<file path="config.mk">
export PLATFORM = ihp-sg13g2
export DESIGN_NAME = mem_stage
export DESIGN_NICKNAME = d
export VERILOG_FILES = /design/src/rtl/mem_stage.sv
export SDC_FILE = /design/constraint.sdc
export NUM_CORES = 1
export LEC_CHECK = 0
export ABC_AREA = 1
export BUFFER_PORTS_ARGS = -buffer_cell sg13g2_buf_2
export CORE_MARGIN = 25
export CORE_UTILIZATION = 46
export DETAILED_ROUTE_END_ITERATION = 10
export PLACE_DENSITY = 0.76
export SKIP_CTS_REPAIR_TIMING = 1
export SLEW_MARGIN = 20
export SYNTH_ARGS = -nofsm -noshare
export SYNTH_HDL_FRONTEND = slang
export SYNTH_SLANG_ARGS = --single-unit
</file>
<file path="constraint.sdc">
create_clock -name clk -period 1.1 [get_ports clk]
set_input_delay 0.11 -clock clk [delete_from_list [all_inputs] [get_ports clk]]
set_output_delay 0.11 -clock clk [all_outputs]
set_load 0.02 [all_outputs]
</file>
<file path="src/rtl/mem_stage.sv">
// Pipeline memory stage: loads/stores over a req/gnt/rvalid bus with byte-lane steering and extension.
// Optional alignment trap is built when MEM_STAGE_MISALIGN_CHK_EN is defined.
module mem_stage #(
   parameter int unsigned DMEM_AW = 32
) (
   input  logic               clk,
   input  logic               rst_n,
   input  logic               in_valid,
   input  logic               flush,
   input  logic [3:0]         op_type,
   input  logic [4:0]         op_spec,
   input  logic [4:0]         rd_ind,
   input  logic [31:0]        rd_dat,
   input  logic [31:0]        mem_addr,
   input  logic [31:0]        mem_dat,
   input  logic               mem_read_en,
   input  logic               mem_write_en,
   output logic               stall_out,
   output logic               dmem_req,
   output logic               dmem_we,
   output logic [DMEM_AW-1:0] dmem_addr,
   output logic [3:0]         dmem_be,
   output logic [31:0]        dmem_wdata,
   input  logic               dmem_gnt,
   input  logic               dmem_rvalid,
   input  logic [31:0]        dmem_rdata,
   output logic               valid_out,
   output logic [4:0]         rd_ind_out,
   output logic [31:0]        rd_dat_out,
   output logic               rd_we_out,
   output logic               misalign_out
);
   localparam int unsigned XLEN = 32;

   localparam logic [3:0] OP_ALU = 4'd0;
   localparam logic [3:0] OP_MEM = 4'd1;
   localparam logic [3:0] OP_JMP = 4'd3;
   localparam logic [3:0] OP_UI  = 4'd4;

   localparam logic [2:0] LB = 3'd0, LH = 3'd1, LW = 3'd2, LBU = 3'd3;
   localparam logic [2:0] LHU = 3'd4, SB = 3'd5, SH = 3'd6, SW = 3'd7;

   typedef enum logic [1:0] {S_IDLE, S_REQ, S_WAIT} state_e;

   state_e              state_q;
   logic                req_q, we_q;
   logic [DMEM_AW-1:0]  addr_q;
   logic [3:0]          be_q;
   logic [XLEN-1:0]     wdata_q;
   logic                valid_q, rd_we_q, misalign_q;
   logic [4:0]          rd_ind_q, pend_rd_q;
   logic [XLEN-1:0]     rd_dat_q;
   logic [2:0]          spec_q;
   logic [1:0]          off_q;

   logic                is_mem_c, wb_en_c, misalign_c;
   logic [1:0]          off_c;
   logic [3:0]          be_c;
   logic [XLEN-1:0]     wdata_c, sel_c, load_c;
   logic                unused_c;

   assign is_mem_c = (op_type == OP_MEM) && (op_spec <= 5'd7);
   assign wb_en_c  = ((op_type == OP_ALU) || (op_type == OP_JMP) || (op_type == OP_UI))
                     && (rd_ind != 5'd0);
   // Bus direction comes from mem_write_en alone; the read strobe is redundant here.
   assign unused_c = mem_read_en;

   // Lane offset, byte enables and replicated write data for the incoming op.
   always_comb begin
      off_c   = 2'b00;
      be_c    = 4'b1111;
      wdata_c = '0;
      case (op_spec[2:0])
         LB, LBU: off_c = mem_addr[1:0];
         LH, LHU: off_c = {mem_addr[1], 1'b0};
         SB: begin
            off_c   = mem_addr[1:0];
            be_c    = 4'b0001 << mem_addr[1:0];
            wdata_c = {4{mem_dat[7:0]}};
         end
         SH: begin
            off_c   = {mem_addr[1], 1'b0};
            be_c    = mem_addr[1] ? 4'b1100 : 4'b0011;
            wdata_c = {2{mem_dat[15:0]}};
         end
         SW:      wdata_c = mem_dat;
         default: ;
      endcase
   end

`ifdef MEM_STAGE_MISALIGN_CHK_EN
   always_comb begin
      misalign_c = 1'b0;
      case (op_spec[2:0])
         LH, LHU, SH: misalign_c = mem_addr[0];
         LW, SW:      misalign_c = |mem_addr[1:0];
         default:     ;
      endcase
   end
`else
   assign misalign_c = 1'b0;
`endif

   // Right-align the addressed lane, then sign/zero extend.
   always_comb begin
      sel_c  = dmem_rdata >> {off_q, 3'b000};
      load_c = sel_c;
      case (spec_q)
         LB:      load_c = {{24{sel_c[7]}}, sel_c[7:0]};
         LH:      load_c = {{16{sel_c[15]}}, sel_c[15:0]};
         LBU:     load_c = {24'h0, sel_c[7:0]};
         LHU:     load_c = {16'h0, sel_c[15:0]};
         default: ;
      endcase
   end

   always_ff @(posedge clk or negedge rst_n) begin
      if (!rst_n) begin
         state_q    <= S_IDLE;
         req_q      <= 1'b0;
         we_q       <= 1'b0;
         addr_q     <= '0;
         be_q       <= '0;
         wdata_q    <= '0;
         valid_q    <= 1'b0;
         rd_we_q    <= 1'b0;
         misalign_q <= 1'b0;
         rd_ind_q   <= '0;
         rd_dat_q   <= '0;
         pend_rd_q  <= '0;
         spec_q     <= '0;
         off_q      <= '0;
      end else begin
         valid_q    <= 1'b0;
         rd_we_q    <= 1'b0;
         misalign_q <= 1'b0;
         case (state_q)
            S_IDLE: begin
               if (in_valid && !flush) begin
                  if (!is_mem_c) begin
                     valid_q  <= 1'b1;
                     rd_ind_q <= rd_ind;
                     rd_dat_q <= rd_dat;
                     rd_we_q  <= wb_en_c;
                  end else if (misalign_c) begin
                     valid_q    <= 1'b1;
                     misalign_q <= 1'b1;
                     rd_ind_q   <= rd_ind;
                  end else begin
                     spec_q    <= op_spec[2:0];
                     pend_rd_q <= rd_ind;
                     off_q     <= off_c;
                     req_q     <= 1'b1;
                     we_q      <= mem_write_en;
                     addr_q    <= DMEM_AW'({mem_addr[31:2], 2'b00});
                     be_q      <= be_c;
                     wdata_q   <= wdata_c;
                     state_q   <= S_REQ;
                  end
               end
            end
            S_REQ: begin
               if (dmem_gnt) begin
                  req_q <= 1'b0;
                  if (we_q) begin
                     valid_q  <= 1'b1;
                     rd_ind_q <= pend_rd_q;
                     state_q  <= S_IDLE;
                  end else begin
                     state_q <= S_WAIT;
                  end
               end
            end
            S_WAIT: begin
               if (dmem_rvalid) begin
                  valid_q  <= 1'b1;
                  rd_ind_q <= pend_rd_q;
                  rd_dat_q <= load_c;
                  rd_we_q  <= (pend_rd_q != 5'd0);
                  state_q  <= S_IDLE;
               end
            end
            default: state_q <= S_IDLE;
         endcase
      end
   end

   assign stall_out    = (state_q != S_IDLE);
   assign dmem_req     = req_q;
   assign dmem_we      = we_q;
   assign dmem_addr    = addr_q;
   assign dmem_be      = be_q;
   assign dmem_wdata   = wdata_q;
   assign valid_out    = valid_q;
   assign rd_ind_out   = rd_ind_q;
   assign rd_dat_out   = rd_dat_q;
   assign rd_we_out    = rd_we_q;
   assign misalign_out = misalign_q;

endmodule
</file>
## Yosys cells after proc, flatten, opt, wreduce, memory -nomap -nowiden

Cells that the tools add are included.

- Flip-flop bits (word level): 119
- Input bits: 150
- Logic and storage cells: 94

- $lt $le $gt $ge: 1
- Equality and inequality tests: 20
- Shift-type cells: 2
- Muxes and demuxes: 35
- Reductions and logical operators: 23

Operators with widths:

| kind | count |
|---|---|
| $pmux W32 S4 | 1 |
| $mux W32 | 3 |
| $pmux W32 S3 | 1 |
| $pmux W32 S2 | 1 |
| $shr A32 B5 Y32 | 1 |
| $mux W5 | 5 |
| $eq A3 B3 Y1 const B | 5 |
| $pmux W5 S3 | 1 |
| $ne A2 B2 Y1 const B | 6 |
| $reduce_and A4 Y1 | 3 |
| $mux W1 | 11 |
| $mux W2 | 5 |
| $reduce_bool A5 Y1 | 2 |
| $pmux W4 S2 | 1 |
| $eq A3 B1 Y1 const B | 2 |
| $eq A3 B2 Y1 const B | 2 |
| $logic_not A3 Y1 | 2 |
| $pmux W2 S3 | 1 |
| $reduce_and A6 Y1 | 1 |
| $reduce_bool A2 Y1 | 3 |
| $reduce_or A3 Y1 | 2 |
| $le A5 B3 Y1 const B | 1 |
| $eq A4 B1 Y1 const B | 1 |
| $eq A4 B2 Y1 const B | 1 |
| other kinds (15) | 19 |

## Depth between registers and ports, before layout

Gate-level depths: netlist of the first run.

- Depth after elaboration: 7
- Depth in mapped cells: 11
- Mapped depth without buffers: 9

## Worst setup path after synthesis of the first run

No wires, ideal clock.

- Path kind: register to register
- Start: register state_q[1]
- End: register rd_dat_q[12], in the netlist rd_dat_out[12]
- Arrival: 972 ps
- Required time: 981 ps
- Path slack: 9 ps
- Cell stages (with the launch flop): 10
- Path buffers: 1
- Cell sequence: dfrbpq_1 -> nor2_2 -> inv_4 -> nor3_2 -> nor2_2 -> nor2_2 -> inv_4 -> buf_8 -> nand2_2 -> nand2_1

- Word-level cells in the longest chain between the ends: 3
- Elaborated cells between the ends (all ways): 8

Ends and longest elaborated chain:

| what | line | text |
|---|---|---|
| from (decl) | 45 | `state_e state_q;` |
| from (signal assigned) | 119 | `state_q <= S_IDLE;` |
| from (signal assigned) | 158 | `state_q <= S_REQ;` |
| from (signal assigned) | 168 | `state_q <= S_IDLE;` |
| $eq A2 B2 Y1 / $logic_not A2 Y1 (equally long branches) | 137 | `case (state_q)` |
| $ne A2 B2 Y1 (no line) / $reduce_bool A2 Y1 (equally long branches) | - |  |
| $reduce_and A4 Y1 (no line) | - |  |
| to (signal assigned) | 143 | `rd_dat_q <= rd_dat;` |
| to (signal assigned) | 178 | `rd_dat_q <= load_c;` |
| to (decl) | 52 | `logic [XLEN-1:0] rd_dat_q;` |

Parallel ways exist; a longest one is shown, timed or not.
A chain may end at the register's enable or synchronous reset.

## Final worst setup path of the first run

- Start: register state_q[0]
- End: register rd_dat_q[5], in the netlist rd_dat_out[5]

Same word-level chain as after synthesis.

==> qor.yml, run 1 <==
logic_synthesis:
  yosysSeqAreaShare_pct: 49.4
  ys_types: 26
  synth-seq-cells: 119
  synth_top_area_share_pct: 49.4
  synth_top_cell_by_area: "dfrbpq_1"
  syn-cell-area_sq_um: 11800
  ys_warn_count: 1
  ys_top_cells_by_count: "nand2_1 (231), dfrbpq_1 (119), o21ai_1 (64)"
  ys.flop_type: "dfrbpq_1"
  synthCells: 806
  synth.most_common_cell: "nand2_1"
  synthTopCellsByArea: "dfrbpq_1 (49%), nand2_1 (14%), o21ai_1 (4.9%)"
  synth_area_per_cell_sq_um: 14.6
sta:
  slew_viol_final: 0
  clock_skew_ns: 0.00684
  timing_worst_slew_pin_value_ns: 0.280
  setup_ws_ns: -0.0743
  rsz0062_at_grt: "true"
  setup_viol: 68
  fin_crit_ns: 1.17
  fmax_mhz: 852
  fin_crit_sh_pct: 107
  max_slew_margin_pct: 88.8
  drv_fanout: 1
  hold_viol: 0
  setup_tns_ns: -2.66
status:
  status: "finished, violations left"
  violations: "max-fanout violations, negative setup slack"
route:
  via_per_inst: 5.92
  wl_um: 40700
  firstDrtPassIters: 5
  ant_nets: 0
  metal3_length_um: 16000
  dr_wl_metal4_um: 2970
  vias: 7624
  wl_per_cell_um: 31.6
  top_layer: "Metal5"
  drc: 0
  metal2_length_um: 21700
  drt_iter0_drc: 763
placed_design:
  place_ws_ns: -0.0477
  gp_congestion: 0.607
  port_buffers: 256
  dpl_cell_area_sq_um: 15000
  post-dp-hpwl_um: 27100
power_and_ir_drop:
  leakage_nw: 568
  internal_power_mw: 11.6
  peakVddDrop_uv: 30800
  switchingPower_mw: 3.06
  seqPwrFrac_pct: 44.3
  sw_frac_of_total_pct: 20.9
  power.share.clock_pct: 41.9
  combPwrFrac_pct: 13.8
  p_per_area_nw_per_um2: 770
worst_setup_path:
  worstPathRequired_ns: 1.34
  r2r_start: "state_q[0]"
  rrSetupSlack_ns: -0.07
  cp.arrival_ns: 1.41
  crit_path_end_kind: "flop"
  ff2ff_path_depth: 10
  cp_max_fo: 7
  path_class: "flop to flop"
  worstSetupStartpointType: "flop"
  reg2reg_to: "rd_dat_out[5]"
  critPathLaunch: "state_q[0]"
cts:
  clk_pin_slew_ns: 0.02
  h-tree-depth: 5
  cts_buffer_depth: 3
  cts.sinks: 119
  clk_latency_ns: 0.36
  cts_tree: "done"
  cts_buffers: 49
  ctsRootBufferMaster: "buf_8"
floorplan:
  coreArea_sq_um: 24700
  dieHeight_um: 210
  ioPinCount: 261
  initial_utilization_pct: 47.8
  die_w_um: 210
  fp.dieArea_sq_um: 44200
  nWellTaps: 0
  rows: 41
hold_path:
  hold_class: "primary input to flop"
  hold_depth: 3
  min-delay-start: "op_spec[1]"
  hold_end: "spec_q[1]"
global_route:
  track_usage_pct: 9.69
  grt_pass1_wl_um: 48700
  grt_overflow: 0
  grt_pass1_vias: 6984
  antenna_found_initial: 0
  grt_max_degree: 17
final_layout:
  diodes: 0
  nFillCells: 948
  final_util_pct: 77.0
  multi_input_area_sq_um: 5550
  seq_area_sq_um: 5830
  design_area_sq_um: 19000
  syn2layout_area_growth_pct: 61.0
  final_nets: 1431
  drive_above_1_share_pct: 37.5
job:
  max_cap_violations: 0
-- sequential cells by signal, indices dropped and copies added, names as in the netlist, 2 cells and up --
| name | flops |
|---|---|
| state_q | 2 |
| dmem_be | 4 |
| rd_dat_out | 32 |
| dmem_wdata | 32 |
| rd_ind_out | 5 |
| dmem_addr | 30 |
| spec_q | 3 |
| off_q | 2 |
| pend_rd_q | 5 |
-- cells in the final DEF (no fill, tap or decap), drive strengths merged --
cell type	count
nand4	2
a22oi	17
inv	51
and2	8
mux2	30
dfrbpq	119
a21oi	29
dlygate4sd3	71
tielo	3
nor2	50
nor3	30
nand2b	5
o21ai	64
nand3	62
nor2b	44
buf	450
nand3b	1
nand2	251
or2	1
-- worst max-delay path: stages, from the launching register on --
cell and delay, ns:
dfrbpq_2 0.19, nor2_2 0.10, inv_4 0.04, nor3_2 0.13, buf_2 0.12, nor2_2 0.05
nor2_2 0.12, buf_8 0.13, buf_16 0.08, nor2_2 0.03, a21oi_2 0.06
-- power groups by stage --
| stage | clock (mW) | combinational, mW | sequential [mW] |
|---|---|---|---|
| after global placement | 0 | 1.67 | 6.49 |
| after detailed placement | 0 | 1.70 | 6.50 |
| after global routing | 6.40 | 2.16 | 6.51 |
| final | 6.14 | 2.02 | 6.48 |
| after CTS | 6.09 | 1.71 | 6.46 |
| after floorplan | 0 | 0.636 | 6.69 |
-- worst max path at each step --
stage,cells after the start,to
floorplan,9,rd_dat_out[12]
global placement,9,rd_dat_out[27]
detailed placement,9,dmem_wdata[20]
CTS,9,rd_dat_out[12]
global route,10,rd_ind_out[1]
finish,10,rd_dat_out[5]
-- cell families (layout without fill, tap and decap cells) --
kind of cell,count (synthesis),count (layout),share of synthesized area (%)
flip-flops,119,119,49.4
multiplexers,30,30,4.61
AO/OA/AOI/OAI,110,110,8.71
other,1,3,0.0615
buffers and inverters,92,572,6.09
AND/OR/NAND/NOR,454,454,31.2
-- per-stage QoR --
| stage | std cells | total power, mW | hold slack [ns] |
|---|---|---|---|
| 2_1_floorplan | 808 | 7.33 | 0.207 |
| 3_3_place_gp | 1146 | 8.16 | 0.277 |
| 3_5_place_dp | 1146 | 8.20 | 0.283 |
| 4_1_cts | 1204 | 14.3 | -0.0946 |
| 5_1_grt | 1288 | 15.1 | 0.00856 |
| 6_report | 1288 | 14.6 | 0.0173 |
-- routing by layer --
layer	global-route usage, %	vias to the layer above
Metal5	0	-
Metal4	0.205	4
Metal3	15.6	365
Metal2	23.8	3566
Metal1	-	3689
-- area by class of cell --
class                      instances  area share [%]
clock buffer                      49            7.91
timing repair buffer             472            30.4
clock inverter                     9           0.258
multi-input combinational        594            29.2
sequential                       119            30.7
inverter                          42            1.44
tie                                3           0.115
No activity file was read; power rests on OpenSTA's default activity.
==> inputs of run 2 (changes only) <==
Settings changed: CORE_ASPECT_RATIO set to 0.8, RECOVER_POWER set to 25, REMOVE_ABC_BUFFERS set to 1.
==> run 2 against run 1 <==
Compared with the run above:
- largest cell class is now non-clock buffers
- worst hold slack lost 0.022 ns
- count of clock-buffer cells in the layout is the same
- via count grew 2.9%
- the flow finishes with violations (negative hold slack, max-fanout violations, negative setup slack)
- non-clock buffer count grew 17
- register-to-register slack lost 0.05 ns
- cell count grew 1.3%
- total power grew 0.15%
- combinational power is essentially flat
- first-iteration DRC count shrank 21%
- die area grew 0.23%
==> qor.yml, run 2 (synthesis results as in run 1) <==
status:
  status: "finished, violations left"  # unchanged
  violations: "negative hold slack, max-fanout violations, negative setup slack"  # was max-fanout violations, negative setup slack
floorplan:
  coreArea_sq_um: 25000  # was 24700 sq um
  initial_utilization_pct: 47.3  # was 47.8%
  fp.dieArea_sq_um: 44300  # was 44200 sq um
  nWellTaps: 0  # unchanged
  dieHeight_um: 193  # was 210 um
  ioPinCount: 261  # unchanged
  rows: 37  # was 41
  die_w_um: 229  # was 210 um
placed_design:
  place_inst: 1159  # was 1146
  place_ws_ns: -0.170  # was -0.0477 ns
  port_buffers: 256  # unchanged
  post-dp-hpwl_um: 28000  # was 27100 um
  gp_congestion: 0.567  # was 0.607
worst_setup_path:
  r2r_start: "state_q[0]"  # unchanged
  cpMostUsedCell: "buf_16"  # was nor2_2
  cp.arrival_ns: 1.43  # was 1.41 ns
  crit_family: "simple AND/OR/NAND/NOR gates"  # unchanged
  cp_max_fo: 8  # was 7
  ff2ff_path_depth: 8  # was 10
  cp.depth: 8  # was 10
  rrSetupSlack_ns: -0.12  # was -0.07 ns
  cp_cell_sequence: "nor2_2, inv_4, nor3_2, nand2_2, buf_16, buf_16, buf_16, o21ai_1"  # was nor2_2, inv_4, nor3_2, buf_2, nor2_2, nor2_2, buf_8, buf_16, nor2_2, a21oi_2
  cp_slowest_cell: "dfrbpq_2"  # unchanged
  path_class: "flop to flop"  # unchanged
  worstSetupStartpointType: "flop"  # unchanged
  critPathMaxStageDelay_ns: 0.20  # was 0.19 ns
  crit_path_end_kind: "flop"  # unchanged
  worstPathRequired_ns: 1.30  # was 1.34 ns
  reg2reg_to: "dmem_wdata[17]"  # was rd_dat_out[5]
  worst-path-buf-inv: 4  # unchanged
cts:
  cts_buffer_depth: 3  # unchanged
  cts.sinks: 119  # unchanged
  cts_tree: "done"  # unchanged
  cts_buffers: 49  # unchanged
  clk_pin_slew_ns: 0.03  # was 0.02 ns
  ctsRootBufferMaster: "buf_8"  # unchanged
  clk_latency_ns: 0.37  # was 0.36 ns
  h-tree-depth: 5  # unchanged
sta:
  clock_skew_ns: 0.00784  # was 0.00684 ns
  timing_worst_slew_pin_value_ns: 0.399  # was 0.280 ns
  drv_fanout: 1  # unchanged
  rsz0062_at_grt: "true"  # unchanged
  fin_crit_sh_pct: 111  # was 107%
  setup_ws_ns: -0.125  # was -0.0743 ns
  max_slew_margin_pct: 84.1  # was 88.8%
  slew_viol_final: 0  # unchanged
  setup_tns_ns: -2.49  # was -2.66 ns
  fin_crit_ns: 1.22  # was 1.17 ns
  fin_hold_ws_ns: -0.00478  # was 0.0173 ns
  fmax_mhz: 817  # was 852 MHz
  hold_viol: 1  # was 0
  setup_viol: 79  # was 68
final_layout:
  layout_common_cells: "buf_2 (273), nand2_1 (195), dfrbpq_1 (117), buf_1 (88), dlygate4sd3_1 (73)"  # was buf_2 (289), nand2_1 (200), dfrbpq_1 (117), dlygate4sd3_1 (71), o21ai_1 (64)
  final_nets: 1448  # was 1431
  syn2layout_area_growth_pct: 63.6  # was 61.0%
  diodes: 0  # unchanged
  fin_cells: 1305  # was 1288
  final_common_cell: "buf_2"  # unchanged
  nFillCells: 984  # was 948
  drive_above_1_share_pct: 35.6  # was 37.5%
route:
  drt_iter0_drc: 605  # was 763
  vias: 7844  # was 7624
  ant_nets: 0  # unchanged
  wl_um: 41100  # was 40700 um
  via_per_inst: 6.01  # was 5.92
  drc: 0  # unchanged
  wl_per_cell_um: 31.5  # was 31.6 um
  firstDrtPassIters: 5  # unchanged
global_route:
  grt_max_degree: 17  # unchanged
  track_usage_pct: 10.2  # was 9.69%
  antenna_found_initial: 0  # unchanged
  grt_pass1_vias: 7027  # was 6984
  grt_pass1_wl_um: 50300  # was 48700 um
  grt_overflow: 0  # unchanged
hold_path:
  hold_end: "rd_dat_out[6]"  # was spec_q[1]
  hold_class: "primary input to flop"  # unchanged
  hold_depth: 4  # was 3
  min-delay-start: "rd_dat[6]"  # was op_spec[1]
power_and_ir_drop:
  combPwrFrac_pct: 13.7  # was 13.8%
  switchingPower_mw: 3.08  # was 3.06 mW
  p_per_area_nw_per_um2: 759  # was 770 nW/um^2
  peakVddDrop_uv: 16400  # was 30800 uV
  sw_frac_of_total_pct: 21.0  # was 20.9%
  seqPwrFrac_pct: 44.3  # about the same
  power.share.clock_pct: 42.0  # was 41.9%
  internal_power_mw: 11.6  # about the same
  leakage_nw: 564  # was 568 nW
job:
  max_cap_violations: 0  # unchanged
## run 2: layout make-up
class                           instances  area [sq um]  area share, %
Clock buffer                           49          1500           7.79
Sequential cell                       119          5830           30.2
Timing Repair Buffer                  489          6140           31.8
Clock inverter                          9          49.0          0.254
Inverter                               42           278           1.44
Multi-Input combinational cell        594          5490           28.4
Tie cell                                3          21.8          0.113
## run 2: power by group through the flow
| stage | Combinational, mW | Sequential [mW] | Clock (mW) |
|---|---|---|---|
| after floorplan | 0.562 | 6.71 | 0 |
| after global placement | 1.70 | 6.50 | 0 |
| after detailed placement | 1.74 | 6.50 | 0 |
| after CTS | 1.75 | 6.47 | 6.10 |
| after global routing | 2.16 | 6.52 | 6.40 |
| final | 2.01 | 6.49 | 6.16 |
## run 2: worst max path at each step
stage                     endpoint  startpoint
finish              dmem_wdata[17]  state_q[0]
global route        dmem_wdata[17]  state_q[1]
CTS                  rd_dat_out[1]  state_q[0]
detailed placement   rd_dat_out[1]  state_q[0]
global placement     dmem_wdata[3]  op_spec[3]
floorplan            dmem_wdata[0]  state_q[1]
## run 2: per-layer routing
| layer | global-route usage [%] | vias to the layer above | wire length, um |
|---|---|---|---|
| Metal3 | 15.4 | 381 | 15100 |
| Metal4 | 0 | 11 | 2750 |
| Metal1 | - | 3726 | - |
| Metal2 | 26.6 | 3726 | 23100 |
| Metal5 | 0 | - | 104 |
## run 2: worst min-delay path: cells and delay by family
family                 cells  cell delay [ns]
buffers and inverters      1             0.06
and+or+nand+nor            2             0.11
AOI/OAI and AO/OA          1             0.05
## run 2: through the flow
step / util [%] / instance area (sq um) / total power [mW]
after global placement: 61.1 / 15300 / 8.20
final: 77.3 / 19300 / 14.7
after global routing: 77.3 / 19300 / 15.1
after detailed placement: 61.1 / 15300 / 8.24
after CTS: 67.4 / 16800 / 14.3
after floorplan: - / 11400 / 7.28
==> inputs of run 3 (changes only) <==
Settings changed: GPL_TIMING_DRIVEN set to 0.
Clock period 1.1 ns to 1.05 ns, I/O delays scaled along.
==> run 3 against run 2 <==
Compared with the run above:
- the flow finishes with violations (max-fanout violations, negative setup slack)
- global-route usage rose by 0.22 points
- via count fell by 1.3%
- count of clock-buffer cells in the layout did not move
- register-to-register slack got worse by 0.25 ns
- flip-flop and latch count did not move
- critical path type unchanged
- largest power group unchanged
==> qor.yml, run 3 (synthesis results as in run 1) <==
status:
  status: "finished, violations left"  # unchanged
  violations: "max-fanout violations, negative setup slack"  # was negative hold slack, max-fanout violations, negative setup slack
worst_setup_path:
  cpMostUsedCell: "nor2_2"  # was buf_16
  cp_slowest_cell: "dfrbpq_2"  # unchanged
  critPathMaxStageDelay_ns: 0.19  # was 0.20 ns
  crit_path_end_kind: "flop"  # unchanged
  cp.arrival_ns: 1.67  # was 1.43 ns
  cp_max_fo: 8  # unchanged
  worstSetupStartpointType: "flop"  # unchanged
  crit_family: "buffers and inverters"  # was simple AND/OR/NAND/NOR gates
  path_class: "flop to flop"  # unchanged
  worstPathRequired_ns: 1.29  # was 1.30 ns
  worst-path-buf-inv: 7  # was 4
  cp_cell_sequence: "nor2_2, inv_4, nor3_2, buf_2, nor2_2, buf_8, nor2_2, buf_8, inv_8, buf_16, buf_16, nand2_2, nand2_2"  # was nor2_2, inv_4, nor3_2, nand2_2, buf_16, buf_16, buf_16, o21ai_1
sta:
  rsz0062_at_grt: "true"  # unchanged
  timing_worst_slew_pin_value_ns: 0.441  # was 0.399 ns
  drv_fanout: 1  # unchanged
  fin_crit_sh_pct: 135  # was 111%
  max_slew_margin_pct: 82.4  # was 84.1%
  clock_skew_ns: 0.00896  # was 0.00784 ns
  fin_crit_ns: 1.42  # was 1.22 ns
  hold_viol: 0  # was 1
  slew_viol_final: 0  # unchanged
  setup_viol: 117  # was 79
  setup_ws_ns: -0.372  # was -0.125 ns
  setup_tns_ns: -28.50  # was -2.49 ns
  fmax_mhz: 703  # was 817 MHz
route:
  dr_wl_metal4_um: 3000  # was 2750 um
  vias: 7741  # was 7844
  metal2_length_um: 22500  # was 23100 um
  ant_nets: 0  # unchanged
  wl_per_cell_um: 32.3  # was 31.5 um
  via_per_inst: 5.97  # was 6.01
  wl_um: 41900  # was 41100 um
  firstDrtPassIters: 5  # unchanged
  drc: 0  # unchanged
  metal3_length_um: 16400  # was 15100 um
  drt_iter0_drc: 738  # was 605
floorplan:
  coreArea_sq_um: 25000  # unchanged
  rows: 37  # unchanged
  dieHeight_um: 193  # unchanged
  initial_utilization_pct: 47.3  # unchanged
  nWellTaps: 0  # unchanged
  ioPinCount: 261  # unchanged
  die_w_um: 229  # unchanged
  fp.dieArea_sq_um: 44300  # unchanged
power_and_ir_drop:
  p_per_area_nw_per_um2: 810  # was 759 nW/um^2
  peakVddDrop_uv: 29700  # was 16400 uV
  leakage_nw: 583  # was 564 nW
job:
  max_cap_violations: 0  # unchanged
global_route:
  grt_pass1_vias: 6751  # was 7027
  grt_overflow: 0  # unchanged
  antenna_found_initial: 0  # unchanged
  grt_max_degree: 17  # unchanged
  grt_pass1_wl_um: 51000  # was 50300 um
  track_usage_pct: 10.4  # was 10.2%
placed_design:
  port_buffers: 256  # unchanged
  post-dp-hpwl_um: 28300  # was 28000 um
  dpl_cell_area_sq_um: 14400  # was 15300 sq um
  gp_congestion: 0.570  # was 0.567
  place_ws_ns: -1.05  # was -0.170 ns
final_layout:
  drive_above_1_share_pct: 35.3  # was 35.6%
  final_util_pct: 76.1  # was 77.3%
  final_nets: 1439  # was 1448
  layout_common_cells: "buf_2 (270), nand2_1 (200), dfrbpq_1 (115), dlygate4sd3_1 (84), buf_1 (68)"  # was buf_2 (273), nand2_1 (195), dfrbpq_1 (117), buf_1 (88), dlygate4sd3_1 (73)
  diodes: 0  # unchanged
  syn2layout_area_growth_pct: 60.9  # was 63.6%
  design_area_sq_um: 19000  # was 19300 sq um
  final_common_cell: "buf_2"  # unchanged
cts:
  cts_tree: "done"  # unchanged
  clk_latency_ns: 0.37  # about the same
  clk_pin_slew_ns: 0.02  # was 0.03 ns
  cts_buffers: 49  # unchanged
  ctsRootBufferMaster: "buf_8"  # unchanged
  cts.sinks: 119  # unchanged
  cts_buffer_depth: 3  # unchanged
  h-tree-depth: 5  # unchanged
hold_path:
  hold_class: "primary input to flop"  # unchanged
## run 3: metal layers
layer	vias up	track usage [%]	share of wire, %
Metal5	-	0	0
Metal4	0	0.131	7.1
Metal3	405	16.2	39
Metal2	3625	26.4	54
Metal1	3711	-	-
## run 3: stage by stage
stage          power [mW]  std cells  hold slack (ns)
2_1_floorplan        7.62        758            0.202
3_3_place_gp         8.43       1014            0.274
3_5_place_dp         8.53       1109            0.280
4_1_cts              14.9       1167           -0.101
5_1_grt              15.8       1296           0.0125
6_report             15.4       1296           0.0200
## run 3: area by class of cell
class	count	area [sq um]
inverters	42	274
clock buffers	49	1500
tie cells	3	21.8
fillers	984	5980
flip-flops and latches	119	5840
multi-input cells	594	5420
clock inverters	9	49.0
repair buffers	480	5890
## run 3: worst reg2reg max path: cells and delay by family (launching register included)
kind          cells  stage delay (ns)
flops             1             0.19
simple gates      6             0.51
buf+inv           7             0.59
## run 3: path summary, 6_finish.rpt
check / startpoint / end / slack (ns) / cells past startpoint
max: state_q[1] / rd_dat_out[27] / -0.37 / 13
min reg2reg: rd_dat_out[26] / rd_dat_out[26] / 0.28 / 2
max in group asynchronous: rst_n / dmem_wdata[8] / 0.11 / 5
min in group asynchronous: rst_n / rd_we_out / 0.30 / 3
min: op_spec[0] / spec_q[0] / 0.02 / 3
max reg2reg: state_q[1] / rd_dat_out[27] / -0.37 / 13
## run 3: where the power goes
group	switching [mW]	internal [mW]	total (mW)
Combinational	1.17	1.04	2.20
Clock	1.86	4.53	6.39
Sequential	0.184	6.62	6.80
